==> src/rtl/lcms_reset_seq_if.sv <==
// Configuration bus of the LCMS integrator reset sequencer.
// The master drives a load request together with the four timing words.
interface lcms_reset_seq_if #(
   parameter int CNT_W = 16
);
   logic             cfg_load_i;
   logic [CNT_W-1:0] reset_period_i;
   logic [CNT_W-1:0] int_reset_duration_i;
   logic [CNT_W-1:0] post_reset_duration_i;
   logic [CNT_W-1:0] v_sampling_period_i;

   modport master (
      output cfg_load_i,
      output reset_period_i,
      output int_reset_duration_i,
      output post_reset_duration_i,
      output v_sampling_period_i
   );

   modport slave (
      input cfg_load_i,
      input reset_period_i,
      input int_reset_duration_i,
      input post_reset_duration_i,
      input v_sampling_period_i
   );
endinterface

==> src/rtl/lcms_reset_seq.sv <==
// N-channel integrator reset / sampling sequencer for the LCMS front end.
// A tick prescaler paces INT_RESET, POST_RESET, integrate and ADC strobes.
module lcms_reset_seq #(
   parameter int N_CH     = 4,
   parameter int CNT_W    = 16,
   parameter int TICK_DIV = 100
) (
   input  logic             s_clk,
   input  logic             a_rst_hard_n,
   input  logic             enable_i,
   input  logic             mode_i,
   input  logic             trig_i,
   lcms_reset_seq_if.slave  cfg,
   input  logic [N_CH-1:0]  ch_enable_i,
   output logic [N_CH-1:0]  INT_RESET,
   output logic [N_CH-1:0]  POST_RESET,
   output logic             sample_stb,
   output logic [CNT_W-1:0] samples_per_period,
   output logic             busy,
   output logic             cfg_err
);
   localparam int PSC_W = $clog2(TICK_DIV);
   localparam logic [PSC_W-1:0] PSC_TOP = PSC_W'(TICK_DIV - 1);
   localparam logic [CNT_W-1:0] ONE = CNT_W'(1);

   typedef enum logic [1:0] {
      S_IDLE,
      S_IRST,
      S_PRST,
      S_INTEG
   } state_t;

   typedef struct packed {
      logic [CNT_W-1:0] per;
      logic [CNT_W-1:0] intd;
      logic [CNT_W-1:0] post;
      logic [CNT_W-1:0] samp;
   } cfg_t;

   localparam cfg_t CFG_RST = '{
      per:  CNT_W'(100),
      intd: CNT_W'(2),
      post: CNT_W'(3),
      samp: CNT_W'(10)
   };

   state_t           state_q, state_d;
   logic [PSC_W-1:0] psc_q, psc_d;
   logic [CNT_W-1:0] tcnt_q, tcnt_d;
   logic [CNT_W-1:0] scnt_q, scnt_d;
   logic [CNT_W-1:0] stbc_q, stbc_d;
   logic [CNT_W-1:0] spp_q, spp_d;
   cfg_t             pend_q, pend_d;
   cfg_t             act_q, act_d;
   logic             err_q, err_d;
   logic [N_CH-1:0]  int_q, post_q;
   logic             stb_q, busy_q;

   cfg_t             cfg_in;
   logic             cfg_ok;
   logic [CNT_W:0]   sum_in, rst_end, tcnt_nx;
   logic             tick, last, go, cont, stb_d;
   logic [CNT_W-1:0] nstb;

   always_comb begin
      cfg_in = '{
         per:  cfg.reset_period_i,
         intd: cfg.int_reset_duration_i,
         post: cfg.post_reset_duration_i,
         samp: cfg.v_sampling_period_i
      };
      // Sum is one bit wider so a huge int+post cannot wrap below period.
      sum_in = {1'b0, cfg_in.intd} + {1'b0, cfg_in.post};
      cfg_ok = (cfg_in.per != '0) && (cfg_in.samp != '0) &&
               (cfg_in.intd != '0) && (cfg_in.post != '0) &&
               (sum_in < {1'b0, cfg_in.per});
      pend_d = pend_q;
      err_d  = err_q;
      if (cfg.cfg_load_i) begin
         err_d = !cfg_ok;
         if (cfg_ok) pend_d = cfg_in;
      end

      tick    = (state_q != S_IDLE) && (psc_q == PSC_TOP);
      tcnt_nx = {1'b0, tcnt_q} + {1'b0, ONE};
      rst_end = {1'b0, act_q.intd} + {1'b0, act_q.post};
      last    = tick && (tcnt_nx == {1'b0, act_q.per});
      go      = mode_i ? trig_i : enable_i;
      cont    = !mode_i && enable_i;
      stb_d   = (state_q == S_INTEG) && tick &&
                (scnt_q == act_q.samp - ONE);

      state_d = state_q;
      unique case (state_q)
         S_IDLE:  if (go) state_d = S_IRST;
         S_IRST:  if (tick && tcnt_nx == {1'b0, act_q.intd})
                     state_d = S_PRST;
         S_PRST:  if (tick && tcnt_nx == rst_end)
                     state_d = S_INTEG;
         S_INTEG: if (last) state_d = cont ? S_IRST : S_IDLE;
         default: state_d = S_IDLE;
      endcase

      psc_d = (state_q == S_IDLE || tick) ? '0 : psc_q + PSC_W'(1);

      tcnt_d = tcnt_q;
      if (state_q == S_IDLE || last) tcnt_d = '0;
      else if (tick)                 tcnt_d = tcnt_nx[CNT_W-1:0];

      scnt_d = scnt_q;
      if (state_q != S_INTEG) scnt_d = '0;
      else if (tick)          scnt_d = stb_d ? '0 : scnt_q + ONE;

      nstb   = (stb_d && stbc_q != '1) ? stbc_q + ONE : stbc_q;
      stbc_d = (state_q == S_IDLE || last) ? '0 : nstb;
      spp_d  = last ? nstb : spp_q;

      // Active config only changes between periods.
      act_d = (state_q == S_IDLE || last) ? pend_d : act_q;
   end

   always_ff @(posedge s_clk or negedge a_rst_hard_n) begin
      if (!a_rst_hard_n) begin
         state_q <= S_IDLE;
         psc_q   <= '0;
         tcnt_q  <= '0;
         scnt_q  <= '0;
         stbc_q  <= '0;
         spp_q   <= '0;
         pend_q  <= CFG_RST;
         act_q   <= CFG_RST;
         err_q   <= 1'b0;
         int_q   <= '0;
         post_q  <= '0;
         stb_q   <= 1'b0;
         busy_q  <= 1'b0;
      end else begin
         state_q <= state_d;
         psc_q   <= psc_d;
         tcnt_q  <= tcnt_d;
         scnt_q  <= scnt_d;
         stbc_q  <= stbc_d;
         spp_q   <= spp_d;
         pend_q  <= pend_d;
         act_q   <= act_d;
         err_q   <= err_d;
         int_q   <= {N_CH{state_d == S_IRST}} & ch_enable_i;
         post_q  <= {N_CH{state_d == S_PRST}} & ch_enable_i;
         stb_q   <= stb_d;
         busy_q  <= state_d != S_IDLE;
      end
   end

   assign INT_RESET          = int_q;
   assign POST_RESET         = post_q;
   assign sample_stb         = stb_q;
   assign samples_per_period = spp_q;
   assign busy               = busy_q;
   assign cfg_err            = err_q;
endmodule

==> src/flat_wrapper.sv <==
// flat-port wrapper written by rule: the top's interface ports become plain ports
module lcms_reset_seq_flat 
#(
   parameter int N_CH     = 4,
   parameter int CNT_W    = 16,
   parameter int TICK_DIV = 100
)
  (s_clk, a_rst_hard_n, enable_i, mode_i, trig_i, ch_enable_i, INT_RESET, POST_RESET, sample_stb, samples_per_period, busy, cfg_err, cfg_cfg_load_i, cfg_reset_period_i, cfg_int_reset_duration_i, cfg_post_reset_duration_i, cfg_v_sampling_period_i);
  lcms_reset_seq_if #(.CNT_W(CNT_W)) cfg_i ();
  input  logic s_clk;
  input  logic a_rst_hard_n;
  input  logic enable_i;
  input  logic mode_i;
  input  logic trig_i;
  input  logic [N_CH-1:0] ch_enable_i;
  output logic [N_CH-1:0] INT_RESET;
  output logic [N_CH-1:0] POST_RESET;
  output logic sample_stb;
  output logic [CNT_W-1:0] samples_per_period;
  output logic busy;
  output logic cfg_err;
  input wire logic [$bits(cfg_i.cfg_load_i)-1:0] cfg_cfg_load_i;
  input wire logic [$bits(cfg_i.reset_period_i)-1:0] cfg_reset_period_i;
  input wire logic [$bits(cfg_i.int_reset_duration_i)-1:0] cfg_int_reset_duration_i;
  input wire logic [$bits(cfg_i.post_reset_duration_i)-1:0] cfg_post_reset_duration_i;
  input wire logic [$bits(cfg_i.v_sampling_period_i)-1:0] cfg_v_sampling_period_i;
  assign cfg_i.cfg_load_i = cfg_cfg_load_i;
  assign cfg_i.reset_period_i = cfg_reset_period_i;
  assign cfg_i.int_reset_duration_i = cfg_int_reset_duration_i;
  assign cfg_i.post_reset_duration_i = cfg_post_reset_duration_i;
  assign cfg_i.v_sampling_period_i = cfg_v_sampling_period_i;
  lcms_reset_seq #(.N_CH(N_CH), .CNT_W(CNT_W), .TICK_DIV(TICK_DIV)) u_core (.s_clk(s_clk), .a_rst_hard_n(a_rst_hard_n), .enable_i(enable_i), .mode_i(mode_i), .trig_i(trig_i), .cfg(cfg_i), .ch_enable_i(ch_enable_i), .INT_RESET(INT_RESET), .POST_RESET(POST_RESET), .sample_stb(sample_stb), .samples_per_period(samples_per_period), .busy(busy), .cfg_err(cfg_err));
endmodule
==> config.mk <==
export PLATFORM = ihp-sg13g2
export DESIGN_NAME = lcms_reset_seq_flat
export DESIGN_NICKNAME = d
export VERILOG_FILES = /design/src/rtl/lcms_reset_seq_if.sv /design/src/rtl/lcms_reset_seq.sv /design/src/flat_wrapper.sv
export SDC_FILE = /design/constraint.sdc
export NUM_CORES = 1
export LEC_CHECK = 0
export ABC_CLOCK_PERIOD_IN_PS = 5500
export BUFFER_PORTS_ARGS = -buffer_cell sg13g2_buf_2
export CORE_MARGIN = 17
export CORE_UTILIZATION = 64
export CTS_BUF_LIST = sg13g2_buf_16
export CTS_CLUSTER_SIZE = 8
export DETAILED_ROUTE_END_ITERATION = 12
export PLACE_DENSITY_LB_ADDON = 0.2
export SLEW_MARGIN = 15
export SYNTH_ARGS = -nofsm -noshare
export SYNTH_HDL_FRONTEND = slang
export SYNTH_SLANG_ARGS = --single-unit
==> constraint.sdc <==
create_clock -name s_clk -period 5.5 [get_ports s_clk]
set_clock_uncertainty 0.2 [all_clocks]
set_input_delay 0.55 -clock s_clk [delete_from_list [all_inputs] [get_ports s_clk]]
set_output_delay 0.55 -clock s_clk [all_outputs]
set_load 0.005 [all_outputs]
==> impl_metrics.ini, run 1 <==
[outcome]
status = finished clean

[floorplan]
die_h_um = 241
start_util_pct = 65.0
nWellTaps = 0
rows = 54
core_area_mm2 = 0.0421
die_w_um = 241
io_pins = 101
dieArea_mm2 = 0.0580

[pwr]
powerDensity_mw_per_mm2 = 186
swShare_pct = 24.3
power_frac_clock_pct = 25.3
ir_drop_v = 0.00414
intPower_mw = 4.02
power_switching_mw = 1.29
combPwrFrac_pct = 20.4
leakage_nw = 1000
seqPwrFrac_pct = 54.3

[clock_tree]
clockBufferDepth = 3
cts.htree.levels = 2
cts_resized = 0
clk_pin_slew_ns = 0.02
root_buffer = buf_16
cts_buffers = 32
post-cts-setup-buffers = 0
cts.sinks = 212
clk_latency_ns = 0.25
cts_hold_buffers = 0
cts_tree = built

[routing]
drt_iter0_markers = 1015
via_per_inst = 6.98
drtPass1Iterations = 5
routedWlPerCell_um = 29.3
drc_errors = 0
ant_nets = 0
wirelength_um = 55900
via_count = 13300

[sta]
min_period_ns = 4.02
slew_violations = 0
grt_setup_unrepaired = no
setup_tns_ns = 0
drv_fanout = 0
post-route-period-util_pct = 73.2
holdWs_ns = 0.0867
timing.fmax_ghz = 0.248
max_slew_margin_pct = 67.1
tightest_slew_ns = 0.826
finalSetupViolCount = 0
hold_viol = 0

[grt]
grt_util_metal3_pct = 20.6
grt_use_metal4_pct = 0.143
grt_max_degree = 9
grt_pass1_wl_um = 88600
busiest_layer = Metal2
grt_overflow = 0
antenna_found_initial = 0
grt_util_metal2_pct = 30.9
track_usage_pct = 12.6
grt_pass1_vias = 13100

[finish]
area_growth_pct = 4.44
drive_above_1_share_pct = 7.59
fin_nets = 1984
n_fill_cell = 2073
stdcell_count = 1910
antennaDiodeCount = 0

[synthesis]
synth_top_area_share_pct = 38.0
synth.most_common_cell = dfrbpq_1
ys_top_cells_by_count = dfrbpq_1 (212), nor2_1 (203), nor3_1 (149)
synth_nets = 1912
synth_ff_type = dfrbpq_1
synth-seq-cells = 212
synth_top_cell_by_area = dfrbpq_1
yosysSeqAreaShare_pct = 38.0
ys_types = 37
avgSynthCellArea_um2 = 14.9
synthCells = 1838
ys_top_cells_by_area = dfrbpq_1 (38%), mux2_1 (6.0%), nor2_1 (5.4%)
synth_warnings = 1
synth_area_mm2 = 0.0274

[placed_design]
gp_congestion = 0.549
io_buffers = 100
place_inst = 1876
dp.final_hpwl_um = 43600

[worst_hold_path]
hold_class = reg -> reg

[setup_path]
worst-path-max-fanout = 8
endpoint_kind = flip-flop
cp.required_ns = 5.40
critPathArrivalTime_ns = 3.92
start_kind = flip-flop
path_class = reg -> reg

[run]
max-cap-violations = 0
flip-flops by register name, indices dropped and copies added (netlist names):
signal	count
u_core.INT_RESET	4
u_core.POST_RESET	4
u_core.act_q	64
u_core.busy	1
u_core.cfg_err	1
u_core.pend_q	64
u_core.psc_q	7
u_core.sample_stb	1
u_core.samples_per_period	16
u_core.scnt_q	16
u_core.state_q	2
u_core.stbc_q	16
u_core.tcnt_q	16
power groups by stage:
stage | clock network (mW) | registers, mW | logic (mW)
final | 1.34 | 2.88 | 1.09
after floorplan | 0 | 2.75 | 0.970
after CTS | 1.34 | 2.88 | 1.07
after detailed placement | 0 | 2.90 | 1.06
after global routing | 1.39 | 2.92 | 1.20
after global placement | 0 | 2.89 | 1.02
metrics by stage:
| stage | utilization (%) | setup WS [ns] | power (mW) | area (um^2) |
|---|---|---|---|---|
| 5_1_grt | 67.8 | 1.19 | 5.51 | 28600 |
| 4_1_cts | 67.8 | 1.59 | 5.30 | 28600 |
| 3_5_place_dp | 64.3 | 1.46 | 3.96 | 27100 |
| 3_3_place_gp | 64.3 | 1.56 | 3.91 | 27100 |
| 2_1_floorplan | - | 2.41 | 3.72 | 27400 |
| 6_report | 67.8 | 1.48 | 5.31 | 28600 |
critical path: stages (launching register included):
cell and delay (ns):
dfrbpq_1 0.27, nand4_1 0.23, nor4_1 0.70, nand4_1 0.51, xor2_1 0.34, xor2_1 0.17
nand4_1 0.26, nor2b_1 0.17, buf_1 0.19, buf_1 0.18, buf_1 0.17, buf_1 0.16
or3_1 0.17, a221oi_1 0.15
placed cells by master, fill, tap and decap left out, drive strengths merged:
cell,count
and2,57
nor2,205
and4,4
a221oi,81
nor4,39
nand3,61
nand3b,12
nor2b,18
xor2,52
or2,16
or3,53
a21oi,62
and3,14
nand2,139
mux2,90
inv,49
dfrbpq,212
buf,304
nand4,28
xnor2,98
nand2b,41
o21ai,82
a21o,26
a22oi,12
or4,5
nor3,150
final timing paths:
check	slack (ns)	endpoint	start	depth (start not counted)
max in group asynchronous	3.52	u_core.pend_q[54]	a_rst_hard_n	6
setup / recovery	1.48	u_core.act_q[48]	u_core.tcnt_q[2]	13
setup reg to reg	1.48	u_core.act_q[48]	u_core.tcnt_q[2]	13
min in group asynchronous	0.32	u_core.stbc_q[11]	a_rst_hard_n	1
hold / removal	0.09	u_core.samples_per_period[3]	u_core.samples_per_period[3]	2
hold reg to reg	0.09	u_core.samples_per_period[3]	u_core.samples_per_period[3]	2
kinds of logic (layout without fill, tap and decap cells):
logic type                count (synthesis)  in the layout  synth area share, %
and+or+nand+nor                         842            842                 27.5
buffers and inverters                   281            353                 9.87
AOI/OAI and AO/OA                       263            263                 10.8
DFF                                     212            212                 38.0
xor gates and xnor gates                150            150                 7.96
muxes                                    90             90                 5.97
cell type report:
class,instances,area (um^2),share of cell area [%]
timing repair buffer,271,2150,7.52
clock inverter,1,10.9,0.0381
inverter,48,261,0.914
multi-input combinational,1345,14300,50.0
sequential,212,10400,36.3
clock buffer,33,1500,5.24
per-layer routing:
metal / wire (um) / part of all wire (%)
Metal3: 25900 / 46
Metal5: 13 / 0.023
Metal2: 27400 / 49
Metal4: 2610 / 4.7
(Power assumes the default switching activity.)
==> run 2, diff against run 1 <==
--- a/config.mk
+++ b/config.mk
@@ -5,10 +5,10 @@
 export SDC_FILE = /design/constraint.sdc
 export NUM_CORES = 1
 export LEC_CHECK = 0
-export ABC_CLOCK_PERIOD_IN_PS = 5500
+export ABC_CLOCK_PERIOD_IN_PS = 3270
 export BUFFER_PORTS_ARGS = -buffer_cell sg13g2_buf_2
 export CORE_MARGIN = 17
-export CORE_UTILIZATION = 64
+export CORE_UTILIZATION = 56
 export CTS_BUF_LIST = sg13g2_buf_16
 export CTS_CLUSTER_SIZE = 8
 export DETAILED_ROUTE_END_ITERATION = 12
==> constraint.sdc (replaced) <==
create_clock -name s_clk -period 3.27 [get_ports s_clk]
set_clock_uncertainty 0.2 [all_clocks]
set_input_delay 0.327 -clock s_clk [delete_from_list [all_inputs] [get_ports s_clk]]
set_output_delay 0.327 -clock s_clk [all_outputs]
set_load 0.005 [all_outputs]
==> run 2 against run 1 <==
  * Combinational power up 70%
  * Worst hold slack worse by 0.049 ns
  * Wire length up 1.6%
  * Flip-flop and latch count did not move
  * Clock power up 67%
  * Worst setup slack worse by 1.2 ns
  * Critical path depth grew 3
  * Critical endpoint is now u_core.act_q[10]
  * Largest cell class unchanged
  * Largest power group unchanged
==> impl_metrics.ini, run 2 (synthesized netlist as in run 1, its figures left out) <==
[sta]
slew_violations = 0
drv_fanout = 0
finalSetupViolCount = 0
post-route-period-util_pct = 92.6
grt_setup_unrepaired = no
min_period_ns = 3.03
timing.fmax_ghz = 0.330
setup_tns_ns = 0
max_slew_margin_pct = 86.0
hold_viol = 0
tightest_slew_ns = 0.352
setup_slack_ns = 0.243

[finish]
multiInputGateArea_mm2 = 0.0143
antennaDiodeCount = 0
fin_nets = 2023
fin_area_mm2 = 0.0290
drive_above_1_share_pct = 9.08
top_regs = u_core.act_q (64), u_core.pend_q (64)
layout_common_cells = dfrbpq_1 (212), nor2_1 (203), buf_1 (178)
area_growth_pct = 6.14
n_fill_cell = 2506
final_common_cell = dfrbpq_1
regArea_mm2 = 0.0104
stdcell_count = 1949

[clock_tree]
cts_tree = built
cts_resized = 0
clockBufferDepth = 3
cts_buffers = 32
cts.htree.levels = 2
root_buffer = buf_16
clk_pin_slew_ns = 0.03
cts.sinks = 212
clk_latency_ns = 0.25

[run]
max-cap-violations = 0

[setup_path]
critical_path.top_delay_family = simple AND/OR/NAND/NOR gates
endpoint_kind = flip-flop
path_class = reg -> reg
worstPathCellList = nand4_1 > nor4_1 > buf_2 > and2_1 > and2_1 > mux2_1 > a221oi_1 > nand4_1 > buf_2 > nand2b_1 > buf_1 > nand2_1 > buf_1 > buf_1 > nor3_1 > a221oi_1
cpMostUsedCell = buf_1
start_kind = flip-flop
worst-path-max-fanout = 8
crit_path_max_incr_delay_ns = 0.28
cp_slowest_cell = dfrbpq_1
critPathBufInv = 5
critPathArrivalTime_ns = 2.94
cp.required_ns = 3.18

[routing]
ant_nets = 0
drc_errors = 0
via_per_inst = 6.79
wirelength_um = 56800
drt_iter0_markers = 924
via_count = 13200
drtPass1Iterations = 5
routedWlPerCell_um = 29.2

[grt]
track_usage_pct = 11.4
grt_pass1_wl_um = 90000
grt_max_degree = 9
grt_pass1_vias = 13400
antenna_found_initial = 0
grt_overflow = 0

[placed_design]
gp_congestion = 0.536
place_inst = 1913
dp.final_hpwl_um = 45400
placed_cell_area_mm2 = 0.0275
place_ws_ns = 0.0348
io_buffers = 100

[pwr]
intPower_mw = 6.78
power_frac_clock_pct = 25.0
power_switching_mw = 2.16
leakage_nw = 1310
powerDensity_mw_per_mm2 = 308
seqPwrFrac_pct = 54.3
combPwrFrac_pct = 20.7
swShare_pct = 24.2
p_total_mw = 8.94
ir_drop_v = 0.0254

[outcome]
status = finished clean

[floorplan]
die_h_um = 255
start_util_pct = 57.6
die_w_um = 255
nWellTaps = 0
core_area_mm2 = 0.0475
dieArea_mm2 = 0.0651
io_pins = 101
rows = 57

[worst_hold_path]
hold_class = in -> reg
-- run 2: cell count changes in the layout (fill, tap and decap cells not counted), sizes merged --
cell | previous run | this run
buf | 304 | 343
-- run 2: path summary, 6_finish.rpt --
path	from	end	slack [ns]	cells past startpoint
min in group asynchronous	a_rst_hard_n	u_core.pend_q[57]	0.18	1
max in group asynchronous	a_rst_hard_n	u_core.stbc_q[6]	1.68	5
worst max register to register	u_core.tcnt_q[2]	u_core.act_q[10]	0.24	16
worst min register to register	u_core.samples_per_period[3]	u_core.samples_per_period[3]	0.09	2
worst min-delay path	ch_enable_i[2]	u_core.INT_RESET[2]	0.04	2
worst max-delay path	u_core.tcnt_q[2]	u_core.act_q[10]	0.24	16
-- run 2: what timing repair did --
action                     4_1_cts  5_1_grt
hold buffers                     0        0
setup endpoints to repair        0       67
setup buffers                    0        2
-- run 2: area by class of cell --
type | instances | share of cell area, %
multi-input cells | 1345 | 49.2
flip-flops and latches | 212 | 35.8
repair buffers | 310 | 9.00
clock buffers | 33 | 5.15
inverters | 48 | 0.900
clock inverters | 1 | 0.0375
-- run 2: routing by layer --
layer | routed length (um) | track usage [%]
Metal2 | 27900 | 27.3
Metal3 | 26700 | 19.1
Metal4 | 2180 | 0.113
Metal5 | 17 | 0
-- run 2: power groups by stage --
stage,Sequential [mW],Combinational [mW],Clock (mW)
finish,4.85,1.85,2.24
floorplan,4.62,1.63,0
global placement,4.86,1.77,0
global route,4.92,2.04,2.34
detailed placement,4.88,1.82,0
CTS,4.85,1.83,2.25
-- run 2: stage by stage --
stage | hold WS [ns] | utilization (%)
2_1_floorplan | 0.0702 | -
3_3_place_gp | 0.0759 | 58.0
3_5_place_dp | 0.0828 | 58.0
4_1_cts | 0.00213 | 61.2
5_1_grt | 0.00206 | 61.2
6_report | 0.0375 | 61.2
==> run 3, diff against run 2 <==
--- a/config.mk
+++ b/config.mk
@@ -5,13 +5,14 @@
 export SDC_FILE = /design/constraint.sdc
 export NUM_CORES = 1
 export LEC_CHECK = 0
+export ABC_AREA = 1
 export ABC_CLOCK_PERIOD_IN_PS = 3270
-export BUFFER_PORTS_ARGS = -buffer_cell sg13g2_buf_2
 export CORE_MARGIN = 17
-export CORE_UTILIZATION = 56
+export CORE_UTILIZATION = 57
 export CTS_BUF_LIST = sg13g2_buf_16
 export CTS_CLUSTER_SIZE = 8
 export DETAILED_ROUTE_END_ITERATION = 12
+export DONT_BUFFER_PORTS = 1
 export PLACE_DENSITY_LB_ADDON = 0.2
 export SLEW_MARGIN = 15
 export SYNTH_ARGS = -nofsm -noshare
==> run 3 against run 2 <==
  * The run now ends with hold timing unresolved
  * Worst setup slack better by 0.068 ns
  * Combinational power is 25% lower
  * Global-route usage is 1.4 points lower
  * Cell area is 16% lower
  * Critical path depth is 6 higher
  * Worst hold slack worse by 0.044 ns
  * Total power is 10% lower
  * Final cell count is 8.7% lower
  * Clock-buffer cell count stayed put
  * Clock power hardly changed
  * Wire length is 27% lower
  * Via count is 20% lower
  * Critical path type unchanged
  * Highest routed layer is now Metal4
==> impl_metrics.ini, run 3 <==
[outcome]
status = complete, but fails checks
violations = hold timing

[routing]
wirelength_um = 41700
routedWlPerCell_um = 23.5
via_count = 10600
ant_nets = 0
via_per_inst = 5.96
drt_iter0_markers = 644
drtPass1Iterations = 4
drc_errors = 0

[setup_path]
start_kind = flip-flop
worst-path-max-fanout = 8
rr_endpoint = u_core.act_q[26]
worstPathCellList = nand3_1 > nand2b_2 > nor2_2 > nand3_1 > nand2b_1 > nor2_2 > nand3_1 > nand2_1 > nand2_1 > nand2_1 > inv_1 > nor3_1 > o21ai_1 > nor3_1 > nand2b_2 > inv_4 > nor2_2 > inv_8 > buf_4 > buf_1 > nand3_1 > nand2_1
cp_slowest_cell = dfrbpq_1
endpoint_kind = flip-flop
crit_path_max_incr_delay_ns = 0.20
rr_worst_depth = 22
path_class = reg -> reg
ff2ff_setup_slack_ns = 0.31
cp.required_ns = 3.20
critPathArrivalTime_ns = 2.89
timing.rr.start = u_core.tcnt_q[1]

[grt]
track_usage_pct = 9.98
antenna_found_initial = 0
grt_pass1_wl_um = 66600
grt_pass1_vias = 10600
grt_overflow = 0
grt_max_degree = 213

[synthesis]
synth_top_cell_by_area = dfrbpq_1
synth_area_mm2 = 0.0229
synth_ff_type = dfrbpq_1
ys_top_cells_by_count = nand2_1 (416), inv_1 (262), dfrbpq_1 (212)
synth-seq-cells = 212
synth_top_area_share_pct = 45.4
synthCells = 1708
avgSynthCellArea_um2 = 13.4
synth_nets = 1782
yosysSeqAreaShare_pct = 45.4
synth.most_common_cell = nand2_1
synth_warnings = 1
ys_top_cells_by_area = dfrbpq_1 (45%), nand2_1 (13%), nand3_1 (8.1%)
ys_types = 36

[finish]
fin_nets = 1853
drive_above_1_share_pct = 4.22
multiInputGateArea_mm2 = 0.0104
regArea_mm2 = 0.0104
top_regs = u_core.act_q (64), u_core.pend_q (64)
layout_common_cells = nand2_1 (416), inv_1 (262), dfrbpq_1 (212)
antennaDiodeCount = 0
fin_area_mm2 = 0.0245
area_growth_pct = 7.00
post-route-util_pct = 62.4
final_common_cell = nand2_1
n_fill_cell = 2075

[placed_design]
placed_cell_area_mm2 = 0.0228
gp_congestion = 0.563
dp.final_hpwl_um = 32400
place_ws_ns = 0.187
io_buffers = 0

[sta]
setup_slack_ns = 0.311
tightest_slew_ns = 0.468
holdWs_ns = -0.00642
hold_viol = 5
max_slew_margin_pct = 81.3
post-route-period-util_pct = 90.5
min_period_ns = 2.96
grt_setup_unrepaired = no
slew_violations = 0
setup_tns_ns = 0
finalSetupViolCount = 0
drv_fanout = 0
timing.fmax_ghz = 0.338

[clock_tree]
clockBufferDepth = 3
clk_latency_ns = 0.25
clk_pin_slew_ns = 0.03
cts_buffers = 32
root_buffer = buf_16
cts_tree = built
cts.htree.levels = 2
cts.sinks = 212

[floorplan]
dieArea_mm2 = 0.0549
rows = 52
die_h_um = 234
start_util_pct = 58.3
die_w_um = 234
io_pins = 101
nWellTaps = 0
core_area_mm2 = 0.0392

[pwr]
seqPwrFrac_pct = 55.1
leakage_nw = 1040
power_switching_mw = 1.74
ir_drop_v = 0.00902
swShare_pct = 21.6
power_frac_clock_pct = 27.7
combPwrFrac_pct = 17.3
intPower_mw = 6.31
powerDensity_mw_per_mm2 = 329
p_total_mw = 8.05

[worst_hold_path]
hold_class = in -> async

[run]
max-cap-violations = 0
[run 3: cells by family (layout without fill, tap and decap cells)]
group	Yosys count	after routing	share of synthesized area [%]
compound gates	91	91	3.72
flops	212	212	45.4
buf+inv	321	392	9.34
simple gates	1005	1005	36.5
xor+xnor	78	78	4.95
mux	1	1	0.0793
[run 3: worst max-delay path by stage]
stage | from | to | slack [ns] | cells after the start
global placement | cfg_int_reset_duration_i[0] | u_core.act_q[35] | 0.26 | 26
finish | u_core.tcnt_q[1] | u_core.act_q[26] | 0.31 | 22
detailed placement | cfg_int_reset_duration_i[0] | u_core.act_q[35] | 0.19 | 26
floorplan | u_core.tcnt_q[0] | u_core.stbc_q[8] | 0.78 | 23
CTS | u_core.tcnt_q[1] | u_core.act_q[23] | 0.25 | 20
global route | u_core.tcnt_q[1] | u_core.INT_RESET[0] | 0.005 | 21
[run 3: final cells by class]
class	count	area share (%)
clock buffers	33	6.12
clock inverters	1	0.0445
inverters	266	6.03
multi-input cells	1175	42.3
flip-flops and latches	212	42.4
repair buffers	92	3.05
[run 3: critical path: cells and delay by family (launching register included)]
family                 cells  cell delay (ns)
AO/OA/AOI/OAI              1             0.08
buffers and inverters      5             0.44
flip-flops                 1             0.20
AND/OR/NAND/NOR           16             1.93
[run 3: per-stage QoR]
stage	std cells	hold WS [ns]
after floorplan	1708	0.0456
after global placement	1737	0.0599
after detailed placement	1737	0.0612
after CTS	1776	0.0216
after global routing	1779	0.0286
final	1779	-0.00642
[run 3: timing repair]
action / 4_1_cts / 5_1_grt
setup buffers: 0 / 3
endpoints found under the setup margin: 0 / 31
gates resized for setup: 0 / 3
hold buffers: 5 / 0
endpoints found under the hold margin: 9 / 0
[run 3: power by group through the flow]
stage	sequential [mW]	clock (mW)	combinational [mW]
after floorplan	4.38	0	1.15
after global placement	4.45	0	1.32
after detailed placement	4.46	0	1.36
after CTS	4.44	2.24	1.38
after global routing	4.48	2.33	1.57
final	4.43	2.23	1.39
[run 3: routing by layer]
layer / wire length [um] / track usage (%) / up-vias / share of wire, %
Metal1: - / - / 5663 / -
Metal2: 20400 / 22.9 / 4750 / 49
Metal5: 0 / 0 / - / 0
Metal4: 1300 / 0.325 / 0 / 3.1
Metal3: 20100 / 17.3 / 196 / 48
